<file path="config.mk">
export PLATFORM = ihp-sg13g2
export DESIGN_NAME = id1000500a_conv_core
export DESIGN_NICKNAME = d
export VERILOG_FILES = /design/src/rtl/id1000500a_conv_core.sv
export SDC_FILE = /design/constraint.sdc
export NUM_CORES = 2
export LEC_CHECK = 0
export ABC_AREA = 1
export BUFFER_PORTS_ARGS = -buffer_cell sg13g2_buf_2
export CORE_AREA = 35 35 577 364
export DETAILED_ROUTE_END_ITERATION = 16
export DIE_AREA = 0 0 612 399
export GPL_TIMING_DRIVEN = 0
export PLACE_DENSITY = 0.73
export SYNTH_ARGS = -nofsm -noshare
export SYNTH_HDL_FRONTEND = slang
export SYNTH_SLANG_ARGS = --single-unit
</file>
<file path="constraint.sdc">
create_clock -name clk -period 4.6 [get_ports clk]
set_clock_uncertainty 0.05 [all_clocks]
set_input_delay 0.46 -clock clk [delete_from_list [all_inputs] [get_ports clk]]
set_output_delay 0.46 -clock clk [all_outputs]
set_load 0.02 [all_outputs]
</file>
<file path="src/rtl/id1000500a_conv_core.sv">
// id1000500a_conv_core: sequential 1-D convolution engine.
// Reads X and Y from read-only RAMs with one-cycle registered read latency
// and writes Z[k] = sum X[i]*Y[k-i] one word per output index.
//
// state    | meaning
// ---------+---------------------------------------------------------
// S_IDLE   | waiting for start; latches sizes
// S_BOUNDS | clear accumulator, compute i range for current k
// S_ADDR   | X/Y read addresses presented to the RAMs
// S_WAIT   | RAM read latency cycle
// S_MAC    | accumulate dataX*dataY, step i or finish this k
// S_WRITE  | writeZ pulse with acc at address k
// S_DONE   | done_out pulse, back to idle
module id1000500a_conv_core #(
    parameter int DATA_WIDTH = 32,
    parameter int ADDR_WIDTH = 5
) (
    input  logic                    clk,
    input  logic                    rstn,
    input  logic                    start,
    input  logic [DATA_WIDTH-1:0]   config_in,
    input  logic [DATA_WIDTH-1:0]   dataX,
    output logic [ADDR_WIDTH-1:0]   memX_addr,
    input  logic [DATA_WIDTH-1:0]   dataY,
    output logic [ADDR_WIDTH-1:0]   memY_addr,
    output logic [2*DATA_WIDTH-1:0] dataZ,
    output logic                    writeZ,
    output logic [ADDR_WIDTH:0]     memZ_addr,
    output logic                    busy_out,
    output logic                    done_out
);

    localparam int DW = DATA_WIDTH;
    localparam int AW = ADDR_WIDTH;
    localparam logic [AW-1:0] C_ONE   = 1;
    localparam logic [AW:0]   C_ONE_W = 1;
    localparam logic [AW:0]   C_TWO_W = 2;

    typedef enum logic [2:0] {
        S_IDLE, S_BOUNDS, S_ADDR, S_WAIT, S_MAC, S_WRITE, S_DONE
    } state_t;

    state_t r_state, w_next;

    logic [AW-1:0]   r_size_x, r_size_y;
    logic [AW:0]     r_k;
    logic [AW-1:0]   r_i, r_i_hi;
    logic [2*DW-1:0] r_acc;

    logic [AW-1:0]   r_mem_x_addr, r_mem_y_addr;
    logic [2*DW-1:0] r_data_z;
    logic            r_write_z;
    logic [AW:0]     r_mem_z_addr;
    logic            r_busy, r_done;

    logic [AW-1:0]   w_cfg_x, w_cfg_y;
    logic [AW:0]     w_k_last, w_y_m1, w_lo_full, w_j_full;
    logic [AW-1:0]   w_i_lo, w_i_hi, w_i_addr, w_j;
    logic [2*DW-1:0] w_x_ext, w_y_ext, w_prod, w_acc_sum;
    logic            w_last_i, w_last_k;
    logic            w_busy_nxt, w_write_nxt, w_done_nxt;
    logic            w_unused;

    assign w_cfg_x   = config_in[AW-1:0];
    assign w_cfg_y   = config_in[2*AW-1:AW];

    // Index arithmetic is done one bit wider so k-sizeY+1 and k-i never wrap.
    assign w_k_last  = {1'b0, r_size_x} + {1'b0, r_size_y} - C_TWO_W;
    assign w_y_m1    = {1'b0, r_size_y} - C_ONE_W;
    assign w_lo_full = r_k - w_y_m1;
    assign w_i_lo    = (r_k >= w_y_m1) ? w_lo_full[AW-1:0] : '0;
    assign w_i_hi    = (r_k < {1'b0, r_size_x}) ? r_k[AW-1:0] : (r_size_x - C_ONE);
    assign w_i_addr  = (r_state == S_BOUNDS) ? w_i_lo : (r_i + C_ONE);
    assign w_j_full  = r_k - {1'b0, w_i_addr};
    assign w_j       = w_j_full[AW-1:0];
    assign w_last_i  = (r_i == r_i_hi);
    assign w_last_k  = (r_k == w_k_last);

    // Sign-extended operands; the low 2*DW bits of the product are the exact signed product.
    assign w_x_ext   = {{DW{dataX[DW-1]}}, dataX};
    assign w_y_ext   = {{DW{dataY[DW-1]}}, dataY};
    assign w_prod    = w_x_ext * w_y_ext;
    assign w_acc_sum = r_acc + w_prod;

    assign w_unused  = ^{config_in[DW-1:2*AW], w_lo_full[AW], w_j_full[AW]};

    // State register.
    always_ff @(posedge clk or negedge rstn) begin
        if (!rstn) r_state <= S_IDLE;
        else       r_state <= w_next;
    end

    // Next-state decode.
    always_comb begin
        w_next = r_state;
        case (r_state)
            S_IDLE:   if (start) w_next = ((w_cfg_x == '0) || (w_cfg_y == '0)) ? S_DONE : S_BOUNDS;
            S_BOUNDS: w_next = S_ADDR;
            S_ADDR:   w_next = S_WAIT;
            S_WAIT:   w_next = S_MAC;
            S_MAC:    w_next = w_last_i ? S_WRITE : S_ADDR;
            S_WRITE:  w_next = w_last_k ? S_DONE : S_BOUNDS;
            S_DONE:   w_next = S_IDLE;
            default:  w_next = S_IDLE;
        endcase
    end

    // Output decode from the next state so registered outputs line up with the state.
    always_comb begin
        w_busy_nxt  = (w_next == S_BOUNDS) || (w_next == S_ADDR) || (w_next == S_WAIT) ||
                      (w_next == S_MAC) || (w_next == S_WRITE);
        w_write_nxt = (w_next == S_WRITE);
        w_done_nxt  = (w_next == S_DONE);
    end

    // Counters, latched sizes and accumulator.
    always_ff @(posedge clk or negedge rstn) begin
        if (!rstn) begin
            r_size_x <= '0;
            r_size_y <= '0;
            r_k      <= '0;
            r_i      <= '0;
            r_i_hi   <= '0;
            r_acc    <= '0;
        end else begin
            case (r_state)
                S_IDLE: if (start) begin
                    r_size_x <= w_cfg_x;
                    r_size_y <= w_cfg_y;
                    r_k      <= '0;
                end
                S_BOUNDS: begin
                    r_acc  <= '0;
                    r_i    <= w_i_lo;
                    r_i_hi <= w_i_hi;
                end
                S_MAC: begin
                    r_acc <= w_acc_sum;
                    if (!w_last_i) r_i <= r_i + C_ONE;
                end
                S_WRITE: if (!w_last_k) r_k <= r_k + C_ONE_W;
                default: ;
            endcase
        end
    end

    // Registered outputs; addresses and result hold between updates.
    always_ff @(posedge clk or negedge rstn) begin
        if (!rstn) begin
            r_mem_x_addr <= '0;
            r_mem_y_addr <= '0;
            r_data_z     <= '0;
            r_write_z    <= 1'b0;
            r_mem_z_addr <= '0;
            r_busy       <= 1'b0;
            r_done       <= 1'b0;
        end else begin
            r_busy    <= w_busy_nxt;
            r_write_z <= w_write_nxt;
            r_done    <= w_done_nxt;
            if (w_next == S_ADDR) begin
                r_mem_x_addr <= w_i_addr;
                r_mem_y_addr <= w_j;
            end
            if (w_write_nxt) begin
                r_data_z     <= w_acc_sum;
                r_mem_z_addr <= r_k;
            end
        end
    end

    assign memX_addr = r_mem_x_addr;
    assign memY_addr = r_mem_y_addr;
    assign dataZ     = r_data_z;
    assign writeZ    = r_write_z;
    assign memZ_addr = r_mem_z_addr;
    assign busy_out  = r_busy;
    assign done_out  = r_done;

endmodule

</file>
==> metrics.md <==
| Metric | Value |
|---|---|
| Status | complete, but fails checks |
| Failing checks | fanout limit, setup timing |
| Peak Freq | 0.166 GHz |
| Global route hottest layer | Metal3 |
| GR Layer Usage Metal2 | 0.238 |
| Syn Inst Count | 8,915 |
| Mapped Area | 96,300 um^2 |
| Syn. warnings | 1 |
| Metal2 WL | 104 mm |
| CTS buffer count | 49 |
| Fill cells | 9,656 |
| Worst Hold Class | in -> reg |
| Number of max-cap violations | 0 |
| Via count | 59,000 |
| Post-route ant nets | 0 |
| H-tree depth reported by CTS | 5 |
| Max incr delay on CP | 0.25 ns |
| Unique cell type count in the Yosys netlist | 33 |
| Root Buffer | buf_16 |
| Skew-Pair Late Insertion Delay | 0.35 ns |
| CTS tree | built |
| Largest cells by area after synthesis | xor2_1 (19%), xnor2_1 (16%), nand2_1 (13%) |
| Max-fanout violation count | 2 |
| Reg2reg start | r_acc[10] |
| DR iter-0 viols | 3,661 |
| Area of the multi-input gates | 78,800 um^2 |
| Die W | 612 um |
| Crit path kind | in -> reg |
| Worst r2r path cells | 64 |
| Endpoint, Worst Hold | r_size_x[1] |
| Req. time, crit path | 4.78 ns |
| Rows | 86 |
| Vias/cell | 5.81 |
| Final weighted congestion in routability-driven placement | 0.500 |
| Number of global-route vias before repair | 57,200 |
| Antenna violations before repair | 1 |
| Part of the Yosys area used for sequential elements | 0.0895 |
| Hold WS | 0.242 ns |
| TritonRoute pass-1 iters | 6 |
| Most frequent cells in the layout | nand2_1 (1,669), xor2_1 (1,247), xnor2_1 (1,071) |
| CP Launch Type | primary input |
| Capturing point of the worst reg2reg path | dataZ[60] |
| First-pass GRT wire length | 379 mm |
| Final period utilization | 1.31 |
| Register area | 8620 um^2 |
| Largest net degree at the start of global routing | 17 |
| Total clock sinks | 176 |
| Synth Flop Type | dfrbpq_1 |
| Die H | 399 um |
| Total Nets Final | 10,200 |
| Yosys top cell by area | xor2_1 |
| Worst Hold Depth | 3 |
| Setup ws final | -1.41 ns |
| Area grow syn2layout | 15.6% |
| Metal3 WL | 141 mm |
| Metal3 GRT Util | 0.269 |
| IO Port Bufs | 95 |
| Syn_nets | 9,014 |
| Final Max Slew Viols | 0 |
| Most common cell after layout, fill and taps aside | nand2_1 |
| TAP cells | 0 |
| Cell repeated most along the worst path | nand2_2 |
| Slew HR | 0.747 |
| # IOs | 182 |
| Starting Density | 0.547 |
| Critical path's slowest cell | xor2_1 |
| HP Start | config_in[1] |
| Bufs on Longest Clock Path | 3 |
| Setup slack, reg-to-reg | -0.69 ns |
| Slew at the pin closest to its max-slew limit | 0.635 ns |
| Flops & latches, synth | 176 |
| Metal4 Usage GRT | 0.00476 |
| Total grt overflow | 0 |
| Final Routed Wirelength | 262 mm |
| Share of cells above drive strength 1 | 0.103 |
| Post-route insts no fill | 10,200 |
| Final Hold Vio Count | 0 |
| Die area | 244,000 um^2 |
| Share of the synthesized area in the top cell type | 0.188 |
| Tmin final | 6.01 ns |
| WL Metal4 | 13.6 mm |
| CORE AREA | 176,000 um^2 |
| Syn Area/Cell | 10.8 um^2 |
| Dpl cells | 9,299 |
| Setup TNS | -46.33 ns |
| Final Util | 0.632 |
| Hpwl dp | 215 mm |
| Drt drc | 0 |
| GRT Total Usage | 0.130 |
| Crit end category | register |
| CP Max Fanout | 6 |
| Avg WL per Cell | 25.8 um |
| Clock-pin slew on the worst setup and hold paths | 0.02 ns |
| RSZ-0062 raised after global routing | true |
| Worst Path Arrival | 6.19 ns |
| Final setup violation count | 63 |
==> state kept, by name, indices dropped and copies added (netlist names) <==
signal and count:
done_out 1, r_i_hi 5, r_state 3, writeZ 1, r_size_x 5, memZ_addr 6
dataZ 64, memY_addr 5, r_k 6, r_acc 64, r_size_y 5, r_i 5
memX_addr 5, busy_out 1
==> repair_timing <==
item / CTS / global route
resized for setup: 321 / 357
hold buffers: 0 / 0
cloned: 0 / 0
setup buffers: 593 / 324
endpoints found under the setup margin: 85 / 73
pin swaps: 288 / 386
==> synthesized netlist by cell type, types with 2 or more instances <==
master and count:
nor2b_1 191, dfrbpq_1 176, nand4_1 4, buf_16 11
a22oi_1 57, nor2_2 7, nand2_1 1770, buf_1 180
buf_2 110, mux2_1 62, nor3_1 50, inv_2 4
xor2_1 1247, nand3b_1 11, or2_1 10, buf_8 61
o21ai_1 409, xnor2_1 1071, a21o_1 329, a21oi_2 2
and2_1 324, a221oi_1 7, nand2_2 114, inv_1 884
nand2b_1 302, nand3_1 182, a21oi_1 622, buf_4 50
nor2_1 664
==> final cells by class <==
class / count / share of cell area
Antenna cell: 5 / 0.000245
Buffer: 411 / 0.0519
Clock buffer: 49 / 0.0200
Clock inverter: 16 / 0.000783
Inverter: 889 / 0.0440
Multi-Input combinational cell: 7438 / 0.708
Sequential cell: 176 / 0.0775
Timing Repair Buffer: 1170 / 0.0972
==> cells by family (layout without fill, tap and decap cells) <==
logic type             count (synthesis)  in the layout  synth area share
multiplexers                          62             62            0.0117
flip-flops                           176            176            0.0895
AND/OR/NAND/NOR                     3632           3632             0.299
other                                  0              5                 0
buffers and inverters               1301           2535             0.102
XOR/XNOR                            2318           2318             0.349
AO/OA/AOI/OAI                       1426           1426             0.148
==> critical path: cells and delay by family <==
kind	cells	cell delay (ns)
simple gates	27	1.64
buf+inv	13	1.10
compound gates	3	0.40
xor+xnor	14	2.42
mux	1	0.10
==> through the flow <==
step / instance area (um^2) / worst slack (ns)
after floorplan: 96400 / -0.294
after detailed placement: 99400 / -2.42
final: 111000 / -1.41
after global placement: 97300 / -1.52
after CTS: 107000 / -0.996
after global routing: 111000 / -1.59
==> metal layers <==
metal | vias to the layer above | part of all wire
Metal1 | 30100 | -
Metal2 | 26500 | 0.40
Metal3 | 2343 | 0.54
Metal4 | 139 | 0.052
Metal5 | - | 0.012
==> worst max path at each step <==
| stage | from | to | depth (start not counted) | slack, ns |
|---|---|---|---|---|
| after floorplan | dataY[6] | dataZ[60] | 50 | -0.29 |
| after global placement | dataY[31] | r_acc[59] | 44 | -1.52 |
| after detailed placement | dataY[0] | r_acc[59] | 51 | -2.42 |
| after CTS | dataX[1] | dataZ[62] | 56 | -1.0 |
| after global routing | dataY[4] | dataZ[62] | 71 | -1.59 |
| final | dataX[6] | dataZ[60] | 58 | -1.41 |
Power is left out: the tool's default activity adds up to more than one toggle a clock period on the data nets, which glitch-free logic cannot reach.
